`src/rtl/alu_issue_ctrl_if.sv`:
```
// Request, response and ALU operand/result bundle for alu_issue_ctrl.
// slave = the issue controller; master = producer, consumer and ALU around it.
interface alu_issue_ctrl_if #(
    parameter int DATA_W = 5,
    parameter int OP_W   = 2
);
    // Handshakes: a transfer happens on a rising edge where valid && ready.
    // A valid source holds its payload steady until that edge; ready may change freely.
    logic              req_valid;
    logic              req_ready;
    logic [DATA_W-1:0] req_a;
    logic [DATA_W-1:0] req_b;
    logic [OP_W-1:0]   req_op;

    logic [DATA_W-1:0] alu_a;
    logic [DATA_W-1:0] alu_b;
    logic [OP_W-1:0]   alu_op;
    logic [DATA_W-1:0] alu_f;

    logic              rsp_valid;
    logic              rsp_ready;
    logic [DATA_W-1:0] rsp_f;
    logic [OP_W-1:0]   rsp_op;

    modport slave (
        input  req_valid, req_a, req_b, req_op, rsp_ready, alu_f,
        output req_ready, rsp_valid, rsp_f, rsp_op, alu_a, alu_b, alu_op
    );

    modport master (
        output req_valid, req_a, req_b, req_op, rsp_ready, alu_f,
        input  req_ready, rsp_valid, rsp_f, rsp_op, alu_a, alu_b, alu_op
    );
endinterface

```
`src/rtl/alu_issue_ctrl.sv`:
```
// Issue stage for the registered ALU: request FIFO, held operand lines, result capture.
// Optional macro ALU_ISSUE_STATS_EN adds a saturating done_cnt of response handshakes.
module alu_issue_ctrl #(
    parameter int DATA_W  = 5,
    parameter int OP_W    = 2,
    parameter int DEPTH   = 4,
    parameter int ALU_LAT = 1
) (
    input  logic                       clk,
    input  logic                       rst_n,
    alu_issue_ctrl_if.slave            bus,
    output logic [$clog2(DEPTH+1)-1:0] count,
    output logic                       busy,
    output logic [1:0]                 state_dbg
`ifdef ALU_ISSUE_STATS_EN
    ,
    output logic [7:0]                 done_cnt
`endif
);
    localparam int CNT_W = $clog2(DEPTH + 1);
    localparam int PTR_W = $clog2(DEPTH);
    localparam int LAT_W = $clog2(ALU_LAT + 1);
    localparam int ENT_W = OP_W + 2 * DATA_W;

    typedef enum logic [1:0] {
        IDLE = 2'd0,
        WAIT = 2'd1,
        RESP = 2'd2
    } state_t;

    state_t           state;
    logic [ENT_W-1:0] mem [DEPTH];
    logic [PTR_W-1:0] wr_ptr;
    logic [PTR_W-1:0] rd_ptr;
    logic [LAT_W-1:0] wait_cnt;
    logic [ENT_W-1:0] head;
    logic             full;
    logic             push;
    logic             issue;

    assign full          = (count == CNT_W'(DEPTH));
    assign bus.req_ready = !full;
    assign push          = bus.req_valid && !full;
    // Pop only from registered occupancy, so a fresh request never bypasses the FIFO.
    assign issue         = (count != '0) &&
                           ((state == IDLE) || (state == RESP && bus.rsp_ready));
    assign head          = mem[rd_ptr];
    assign state_dbg     = state;

    always_ff @(posedge clk) begin
        if (push) begin
            mem[wr_ptr] <= {bus.req_op, bus.req_a, bus.req_b};
        end
    end

    always_ff @(posedge clk or negedge rst_n) begin
        if (!rst_n) begin
            wr_ptr <= '0;
            rd_ptr <= '0;
            count  <= '0;
        end else begin
            if (push) begin
                wr_ptr <= wr_ptr + 1'b1;
            end
            if (issue) begin
                rd_ptr <= rd_ptr + 1'b1;
            end
            case ({push, issue})
                2'b10:   count <= count + 1'b1;
                2'b01:   count <= count - 1'b1;
                default: count <= count;
            endcase
        end
    end

    always_ff @(posedge clk or negedge rst_n) begin
        if (!rst_n) begin
            state         <= IDLE;
            busy          <= 1'b0;
            wait_cnt      <= '0;
            bus.alu_a     <= '0;
            bus.alu_b     <= '0;
            bus.alu_op    <= '0;
            bus.rsp_valid <= 1'b0;
            bus.rsp_f     <= '0;
            bus.rsp_op    <= '0;
        end else begin
            case (state)
                IDLE: begin
                    if (issue) begin
                        {bus.alu_op, bus.alu_a, bus.alu_b} <= head;
                        wait_cnt <= LAT_W'(ALU_LAT);
                        state    <= WAIT;
                        busy     <= 1'b1;
                    end
                end
                WAIT: begin
                    if (wait_cnt == '0) begin
                        bus.rsp_f     <= bus.alu_f;
                        bus.rsp_op    <= bus.alu_op;
                        bus.rsp_valid <= 1'b1;
                        state         <= RESP;
                    end else begin
                        wait_cnt <= wait_cnt - 1'b1;
                    end
                end
                RESP: begin
                    if (bus.rsp_ready) begin
                        bus.rsp_valid <= 1'b0;
                        // Back-to-back: the next queued op issues on the handshake edge.
                        if (issue) begin
                            {bus.alu_op, bus.alu_a, bus.alu_b} <= head;
                            wait_cnt <= LAT_W'(ALU_LAT);
                            state    <= WAIT;
                        end else begin
                            state <= IDLE;
                            busy  <= 1'b0;
                        end
                    end
                end
                default: begin
                    state <= IDLE;
                    busy  <= 1'b0;
                end
            endcase
        end
    end

`ifdef ALU_ISSUE_STATS_EN
    always_ff @(posedge clk or negedge rst_n) begin
        if (!rst_n) begin
            done_cnt <= '0;
        end else if (bus.rsp_valid && bus.rsp_ready && done_cnt != 8'hFF) begin
            done_cnt <= done_cnt + 1'b1;
        end
    end
`endif
endmodule

```
`src/flat_wrapper.sv`:
```
// flat-port wrapper written by rule: the top's interface ports become plain ports
module alu_issue_ctrl_flat 
#(
    parameter int DATA_W  = 5,
    parameter int OP_W    = 2,
    parameter int DEPTH   = 4,
    parameter int ALU_LAT = 1
)
  (clk, rst_n, count, busy, state_dbg, bus_req_valid, bus_req_a, bus_req_b, bus_req_op, bus_rsp_ready, bus_alu_f, bus_req_ready, bus_rsp_valid, bus_rsp_f, bus_rsp_op, bus_alu_a, bus_alu_b, bus_alu_op);
  alu_issue_ctrl_if #(.DATA_W(DATA_W), .OP_W(OP_W)) bus_i ();
  input  logic clk;
  input  logic rst_n;
  output logic [$clog2(DEPTH+1)-1:0] count;
  output logic busy;
  output logic [1:0] state_dbg;
  input wire logic [$bits(bus_i.req_valid)-1:0] bus_req_valid;
  input wire logic [$bits(bus_i.req_a)-1:0] bus_req_a;
  input wire logic [$bits(bus_i.req_b)-1:0] bus_req_b;
  input wire logic [$bits(bus_i.req_op)-1:0] bus_req_op;
  input wire logic [$bits(bus_i.rsp_ready)-1:0] bus_rsp_ready;
  input wire logic [$bits(bus_i.alu_f)-1:0] bus_alu_f;
  output wire logic [$bits(bus_i.req_ready)-1:0] bus_req_ready;
  output wire logic [$bits(bus_i.rsp_valid)-1:0] bus_rsp_valid;
  output wire logic [$bits(bus_i.rsp_f)-1:0] bus_rsp_f;
  output wire logic [$bits(bus_i.rsp_op)-1:0] bus_rsp_op;
  output wire logic [$bits(bus_i.alu_a)-1:0] bus_alu_a;
  output wire logic [$bits(bus_i.alu_b)-1:0] bus_alu_b;
  output wire logic [$bits(bus_i.alu_op)-1:0] bus_alu_op;
  assign bus_i.req_valid = bus_req_valid;
  assign bus_i.req_a = bus_req_a;
  assign bus_i.req_b = bus_req_b;
  assign bus_i.req_op = bus_req_op;
  assign bus_i.rsp_ready = bus_rsp_ready;
  assign bus_i.alu_f = bus_alu_f;
  assign bus_req_ready = bus_i.req_ready;
  assign bus_rsp_valid = bus_i.rsp_valid;
  assign bus_rsp_f = bus_i.rsp_f;
  assign bus_rsp_op = bus_i.rsp_op;
  assign bus_alu_a = bus_i.alu_a;
  assign bus_alu_b = bus_i.alu_b;
  assign bus_alu_op = bus_i.alu_op;
  alu_issue_ctrl #(.DATA_W(DATA_W), .OP_W(OP_W), .DEPTH(DEPTH), .ALU_LAT(ALU_LAT)) u_core (.clk(clk), .rst_n(rst_n), .bus(bus_i), .count(count), .busy(busy), .state_dbg(state_dbg));
endmodule
```
`config.mk`:
```
export PLATFORM = ihp-sg13g2
export DESIGN_NAME = alu_issue_ctrl_flat
export DESIGN_NICKNAME = d
export VERILOG_FILES = /design/src/rtl/alu_issue_ctrl_if.sv /design/src/rtl/alu_issue_ctrl.sv /design/src/flat_wrapper.sv
export SDC_FILE = /design/constraint.sdc
export NUM_CORES = 1
export LEC_CHECK = 0
export ABC_AREA = 0
export BUFFER_PORTS_ARGS = -buffer_cell sg13g2_buf_2
export CORE_AREA = 22 22 128 131
export DETAILED_ROUTE_END_ITERATION = 16
export DIE_AREA = 0 0 150 153
export PLACE_DENSITY = 0.8
export SYNTH_ARGS = -nofsm -noshare
export SYNTH_HDL_FRONTEND = slang
export SYNTH_SLANG_ARGS = --single-unit
```
`constraint.sdc`:
```
create_clock -name clk -period 1.3 [get_ports clk]
set_clock_uncertainty 0.05 [all_clocks]
set_input_delay 0.26 -clock clk [delete_from_list [all_inputs] [get_ports clk]]
set_output_delay 0.26 -clock clk [all_outputs]
set_load 0.05 [all_outputs]
```
Yosys cells after proc, flatten, opt, wreduce, memory -nomap -nowiden
Memory sizes are Yosys's and may differ from the RTL's.
Index checks and enable logic that the tools add are counted.
- logic and storage cells: 74
- memories: 1
- bits in registers: 31
- output and inout port bits: 27
- bits in writable memories: 48
- input port bits: 21
- memory list (name ; depth ; width ; rd ports ; clocked after memory_dff ; write ports ; line ; RTL):
    u_core.mem ; 4 ; 12 ; 1 ; 0 ; 1 ; alu_issue_ctrl.sv:32 ; logic [ENT_W-1:0] mem [DEPTH];
- bitwise logic cells: 2
- add/subtract/negate cells: 5
- multiplexer cells: 28
- reduce and logical (&&, ||, !) cells: 17
- equal/unequal tests: 9
- operator list (kind ; count):
    two-way mux 5 bit ; 4
    one-hot mux 5 bit (2 select lines) ; 2
    two-way mux 1 bit ; 11
    two-way mux 2 bit ; 5
    inequality test 2 bit (second input constant) ; 3
    one-hot mux 1 bit (3 select lines) ; 2
    one-hot mux 2 bit (3 select lines) ; 1
    one-hot mux 3 bit (2 select lines) ; 1
    AND reduction 2 bit ; 3
    AND reduction 3 bit ; 2
    nonzero test 2 bit ; 3
    nonzero test 3 bit ; 2
    adder 2 x 1 -> 2 bit (second input constant) ; 2
    equality test 2 x 1 -> 1 bit (second input constant) ; 2
    equality test 2 bit (second input constant) ; 2
    one-hot mux 2 bit (2 select lines) ; 1
    AND reduction 4 bit ; 1
    adder 3 x 1 -> 3 bit (second input constant) ; 1
    equality test 3 bit (second input constant) ; 1
    logical AND 1 bit ; 3
    subtractor 3 x 1 -> 3 bit (second input constant) ; 1
    logical NOT 2 bit ; 1
    inequality test 2 x 1 -> 1 bit (second input constant) ; 1
    NOT 1 bit ; 2
    other kinds (4) ; 4

Longest topological paths before layout
Gate-level depths: netlist of the first run.
- depth in word-level cells: 7
- mapped depth: 5
- gate-level depth less buffers: 4

Worst setup path before layout of the first run
No wires, ideal clock.
- path kind: register to register
- from: reg u_core.count[0]
- to: mem u_core.mem[3][10] (netlist name)
- path slack: 63 ps
- cell stages (with the launch flop): 6
- buffers on the path: 1
- period minus slack after synthesis: 1237 ps
- required time: 1128 ps
- library setup time: 122 ps
- data arrival time: 1066 ps
- cell sequence: dfrbpq_1 > nor2_2 > a21oi_2 > and3_1 > buf_4 > mux2_1
- cells in the longest elaborated chain, start to end: 5
- ends and longest elaborated chain (item ; line ; RTL):
    start: declaration ; alu_issue_ctrl.sv:12 ; output logic [$clog2(DEPTH+1)-1:0] count,
    start signal: assignment ; alu_issue_ctrl.sv:69 ; 2'b10: count <= count + 1'b1;
    start signal: assignment ; alu_issue_ctrl.sv:70 ; 2'b01: count <= count - 1'b1;
    start signal: assignment ; alu_issue_ctrl.sv:71 ; default: count <= count;
    equality test 3 bit ; alu_issue_ctrl.sv:41 ; assign full = (count == CNT_W'(DEPTH));
    logical NOT 1 bit ; alu_issue_ctrl.sv:43 ; assign push = bus.req_valid && !full;
    logical AND 1 bit ; alu_issue_ctrl.sv:43 ;
    two-way mux 1 bit ; alu_issue_ctrl.sv:51 ; if (push) begin
    two-way mux 1 bit (not written as such) ; alu_issue_ctrl.sv:52 ; mem[wr_ptr] <= {bus.req_op, bus.req_a, bus.req_b};
    end: declaration ; alu_issue_ctrl.sv:32 ;
Every way passes these cells.

Worst setup path after layout of the first run
- from: reg u_core.count[1]
- to: out bus_req_ready
- cells in the longest elaborated chain, start to end: 2
- ends and longest elaborated chain (item ; line ; RTL):
    equality test 3 bit ; alu_issue_ctrl.sv:41 ;
    logical NOT 1 bit ; alu_issue_ctrl.sv:42 ; assign bus.req_ready = !full;
    end: declaration ; flat_wrapper.sv:22 ; output wire logic [$bits(bus_i.req_ready)-1:0] bus_req_ready;
Every way passes these cells.

==> results.cfg, run 1 <==
[run_status]
status = finished with violations
violations = fanout limit

[clocking]
postCtsHoldBufs = 0
clkTransAtPathRegs_ns = 0.03
clock_path_buffers = 2
cts_tree = done
numCtsBuffers = 17
cts_resized = 0
root_buffer = buf_4
cts_setup_buffers = 0
htreeDepth = 4
clock_latency_ns = 0.34
cts.sinks = 79

[place]
placed_cell_area_mm2 = 0.00708
port_buffers = 47
dp_hpwl_um = 7230
place_congestion = 0.523

[timing]
tightest_slew_ns = 0.325
hold_viol = 0
period_share_pct = 90.6
finalSetupViolCount = 0
slew-limit-headroom_pct = 87.0
period_minus_slack_ns = 1.18
setup-tns-final_ns = 0
slew_violations = 0
fmax_ghz = 0.849
rsz0062_at_grt = false
drv_fanout = 1

[routing]
first_iter_violations = 124
first_pass_iters = 4
via_per_inst = 6.01
wl_per_cell_um = 27.7
ant_nets = 0
drc_errors = 0
routed_wl_um = 9690
vias = 2104

[worst_hold_path]
worstHoldPathType = primary input to flip-flop

[layout]
multiInputGateArea_mm2 = 0.00220
stdcell_area_mm2 = 0.00748
antenna_cells = 0
syn2layout_area_growth_pct = 19.9
nets = 372
fillers = 493
fin_util_pct = 66.9
regArea_mm2 = 0.00387
drive_above_1_share_pct = 22.6

[floorplanning]
start_util_pct = 55.8
core_region_area_mm2 = 0.0112
die_w_um = 150
die_y_um = 153
io_pins = 48
dieArea_mm2 = 0.0230
num_tap_cells = 0
rows = 28

[grt]
grt_overflow_total = 0
antenna_found_initial = 0
grt_usage_pct = 6.03
grt_pass1_vias = 2244
grt_max_degree = 17
grt_pass1_wl_um = 14800

[power_and_ir_drop]
irDropWorstVdd_mv = 10.1
p_switching_mw = 2.61
p_comb_share_pct = 31.6
seqPwrFrac_pct = 53.6
switching_share_pct = 25.5
clkPwrFrac_pct = 14.8
power_density_mw_per_mm2 = 1370
p_leak_nw = 286
p_int_mw = 7.64

[logic_synthesis]
synth_area_mm2 = 0.00624
syn_inst = 227
ys_seq_elements = 79
synth.most_common_cell = dfrbpq_1
yosysWarnings = 1
synth_seq_area_share_pct = 62.1
synth_cell_types = 28
avgSynthCellArea_um2 = 27.5
synth_flop_cell = dfrbpq_1
synth_commonest_cells = dfrbpq_1 (79), mux2_1 (67), mux4_1 (12)
yosys-top-cells-area = dfrbpq_1 (62%), mux2_1 (19%), mux4_1 (7.3%)
yosysTopAreaCellShare_pct = 62.1
yosysTopAreaCell = dfrbpq_1

[critical_path]
end_kind = output port
crit_type = flip-flop to output port
cp.arrival_ns = 0.87
start_kind = flip-flop
cp_data_required_time_ns = 0.99
cp_max_fo = 5

[run]
maxCapViolations = 0
==> critical path: stages (launching register included) <==
cell      delay, ns
dfrbpq_1       0.22
nor2_2         0.10
nand2_1        0.07
buf_2          0.15
==> final timing paths <==
| kind | from | end | slack (ns) | cells past startpoint |
|---|---|---|---|---|
| worst max-delay path | u_core.count[1] | bus_req_ready | 0.12 | 3 |
| worst min-delay path | bus_alu_f[4] | u_core.bus.rsp_f[4] | 0.07 | 2 |
| worst max register to register | u_core.state_dbg[1] | u_core.bus.alu_b[3] | 0.17 | 4 |
| worst min register to register | u_core.mem[1][1] | u_core.mem[1][1] | 0.27 | 1 |
| max in group asynchronous | rst_n | u_core.rd_ptr[1] | 0.81 | 2 |
| min in group asynchronous | rst_n | u_core.bus.rsp_f[4] | 0.11 | 1 |
==> layout make-up <==
cell class	instances	area share (%)
sequential	79	51.8
multi-input combinational	132	29.5
timing repair buffer	67	8.35
clock buffer	17	5.24
tie	48	4.66
inverter	6	0.461
clock inverter	1	0.0728
==> power groups by stage <==
stage          Sequential [mW]  Combinational (mW)  Clock (mW)
4_1_cts                   5.51                3.27        1.55
2_1_floorplan             5.95                2.00           0
3_3_place_gp              5.51                3.19           0
6_report                  5.50                3.24        1.52
3_5_place_dp              5.53                3.25           0
5_1_grt                   5.59                3.43        1.64
==> logic make-up (layout without fill, tap and decap cells) <==
logic type                count (synthesis)  after routing  synth area share, %
muxes                                    79             79                 26.8
DFF                                      79             79                 62.1
and+or+nand+nor                          36             36                 5.35
buffers and inverters                    15             91                 2.50
AOI/OAI and AO/OA                        13             13                 2.21
xor gates and xnor gates                  4              4                0.931
other                                     1             48                0.116
==> registers in the layout, summed over array words and instances, names as in the netlist <==
| register | flops |
|---|---|
| u_core.bus.alu_a | 5 |
| u_core.bus.alu_b | 5 |
| u_core.bus.rsp_f | 5 |
| u_core.bus.rsp_op | 2 |
| u_core.rd_ptr | 2 |
| u_core.wr_ptr | 2 |
| u_core.bus.rsp_valid | 1 |
| u_core.count | 3 |
| u_core.bus.alu_op | 2 |
| u_core.wait_cnt | 1 |
| u_core.mem | 48 |
| u_core.busy | 1 |
| u_core.state_dbg | 2 |
==> routing by layer <==
metal,track usage [%],vias to the layer above,routed length (um)
Metal5,0,-,0
Metal4,0.379,0,395
Metal3,10.1,69,4790
Metal2,14.0,936,4510
Metal1,-,1099,-
==> per-stage QoR <==
step | setup WS (ns) | instances | hold slack [ns] | power, mW
finish | 0.122 | 350 | 0.0666 | 10.3
CTS | 0.116 | 350 | 0.0578 | 10.3
global placement | 0.135 | 332 | 0.240 | 8.70
detailed placement | 0.0947 | 332 | 0.259 | 8.78
floorplan | 0.0629 | 274 | 0.238 | 7.96
global route | 0.0480 | 350 | 0.0404 | 10.7
==> layout by cell type (no fill, tap or decap), types with 7 or more instances in the layout <==
cell	instances
buf_2	54
tiehi	48
dfrbpq_1	79
mux2_1	67
buf_8	18
buf_1	10
mux4_1	12
nor2_1	8
nand2_1	7
Note: power is estimated with default switching activity, not from simulation.
==> run 2: changes to the inputs <==
--- a/config.mk
+++ b/config.mk
@@ -7,10 +7,11 @@
 export LEC_CHECK = 0
 export ABC_AREA = 0
 export BUFFER_PORTS_ARGS = -buffer_cell sg13g2_buf_2
-export CORE_AREA = 22 22 128 131
+export CORE_AREA = 22 22 127 130
+export CTS_BUF_LIST = sg13g2_buf_2 sg13g2_buf_4 sg13g2_buf_8
 export DETAILED_ROUTE_END_ITERATION = 16
-export DIE_AREA = 0 0 150 153
-export PLACE_DENSITY = 0.8
+export DIE_AREA = 0 0 149 152
+export PLACE_DENSITY = 0.81
 export SYNTH_ARGS = -nofsm -noshare
 export SYNTH_HDL_FRONTEND = slang
 export SYNTH_SLANG_ARGS = --single-unit
==> run 2 against run 1 <==
  * The flow still finishes with violations (fanout limit)
  * Final cell count is 0.29% higher
  * Combinational power hardly changed
  * Global-route usage is 0.12 points lower
  * Critical path type unchanged
==> results.cfg, run 2 (same netlist as run 1, synthesis figures left out) <==
[clocking]
cts_resized = 0
root_buffer = buf_4
postCtsHoldBufs = 0
numCtsBuffers = 17
clkTransAtPathRegs_ns = 0.03
clock_path_buffers = 2
cts.sinks = 79
htreeDepth = 4
cts_tree = done
clock_latency_ns = 0.33
cts_setup_buffers = 0

[worst_hold_path]
hold_path_depth = 2
worstHoldPathType = primary input to flip-flop

[grt]
grt_max_degree = 17
grt_usage_pct = 5.90
grt_overflow_total = 0
antenna_found_initial = 0
grt_pass1_wl_um = 14700
grt_pass1_vias = 2232

[floorplanning]
io_pins = 48
die_w_um = 149
start_util_pct = 56.3
core_region_area_mm2 = 0.0111
num_tap_cells = 0
die_y_um = 152
rows = 28
dieArea_mm2 = 0.0226

[timing]
fmax_ghz = 0.818
finalSetupViolCount = 0
period_share_pct = 94.0
rsz0062_at_grt = false
slew_violations = 0
hold_viol = 0
drv_fanout = 1
period_minus_slack_ns = 1.22
setup-tns-final_ns = 0
tightest_slew_ns = 0.331
slew-limit-headroom_pct = 86.8

[layout]
top_register = u_core.mem
nets = 373
syn2layout_area_growth_pct = 19.8
largest_reg_flops = 48
antenna_cells = 0
mostFrequentLayoutCell = dfrbpq_1
final_cell_mix = dfrbpq_1 (79), mux2_1 (67), buf_2 (56)
finalNonFillerCells = 351
drive_above_1_share_pct = 22.8

[place]
dp_hpwl_um = 7140
port_buffers = 47
dp.cells = 333
place_congestion = 0.500

[critical_path]
crit_slowest_cell = dfrbpq_1
crit_type = flip-flop to output port
path_depth = 2
critPathTopFamily = buffers and inverters
max_stage_delay_ns = 0.27
ff2ff_path_depth = 5
cp_max_fo = 8
cp_data_required_time_ns = 0.99
end_kind = output port
crit_buf_inv = 2
cp.arrival_ns = 0.91
path_cells = buf_1 > buf_2
start_kind = flip-flop

[power_and_ir_drop]
p_switching_mw = 2.59
power_density_mw_per_mm2 = 1370
switching_share_pct = 25.4
clkPwrFrac_pct = 14.9
p_leak_nw = 279
p_comb_share_pct = 31.6
seqPwrFrac_pct = 53.4
irDropWorstVdd_mv = 15.2
p_int_mw = 7.62

[routing]
drc_errors = 0
wl_per_cell_um = 27.0
vias = 2038
via_per_inst = 5.81
ant_nets = 0
first_iter_violations = 144
routed_wl_um = 9470
first_pass_iters = 4

[run]
maxCapViolations = 0

[run_status]
status = finished with violations
violations = fanout limit
-- run 2: cell count changes in the layout (fill, tap and decap cells not counted) --
cell,previous run,this run
buf_2,54,56
buf_8,18,17
-- run 2: worst paths after layout --
path	from	endpoint	slack [ns]
worst max register to register	u_core.count[1]	u_core.mem[3][6]	0.19
worst min register to register	u_core.busy	u_core.busy	0.26
min in group asynchronous	rst_n	u_core.count[1]	0.14
worst min-delay path	bus_alu_f[1]	u_core.bus.rsp_f[1]	0.07
max in group asynchronous	rst_n	u_core.bus.alu_a[2]	0.77
worst max-delay path	u_core.state_dbg[0]	state_dbg[0]	0.08
-- run 2: cell type report --
| cell class | count | area [um2] |
|---|---|---|
| clock buffers | 17 | 392 |
| clock inverters | 1 | 5.44 |
| fillers | 493 | 3600 |
| inverters | 6 | 34.5 |
| multi-input cells | 132 | 2200 |
| flip-flops and latches | 79 | 3870 |
| tie cells | 48 | 348 |
| repair buffers | 68 | 619 |
-- run 2: power by group through the flow --
stage	Sequential [mW]	Combinational [mW]	Clock [mW]
2_1_floorplan	5.95	2.00	0
3_3_place_gp	5.46	3.20	0
3_5_place_dp	5.50	3.25	0
4_1_cts	5.48	3.28	1.55
5_1_grt	5.56	3.45	1.64
6_report	5.46	3.23	1.52
-- run 2: per-layer routing --
layer	track usage, %	routed length, um
Metal2	14.2	4890
Metal3	9.84	4380
Metal4	0	206
Metal5	0	0
-- run 2: through the flow --
stage | setup WS (ns) | hold slack (ns) | utilization (%) | power (mW) | area [um2]
after floorplan | 0.0629 | 0.238 | - | 7.96 | 6580
after global placement | 0.129 | 0.242 | 63.9 | 8.66 | 7070
after detailed placement | 0.0862 | 0.258 | 63.9 | 8.75 | 7070
after CTS | 0.0626 | 0.0599 | 67.5 | 10.3 | 7470
after global routing | 0.00731 | 0.0450 | 67.5 | 10.6 | 7470
final | 0.0775 | 0.0720 | 67.5 | 10.2 | 7470
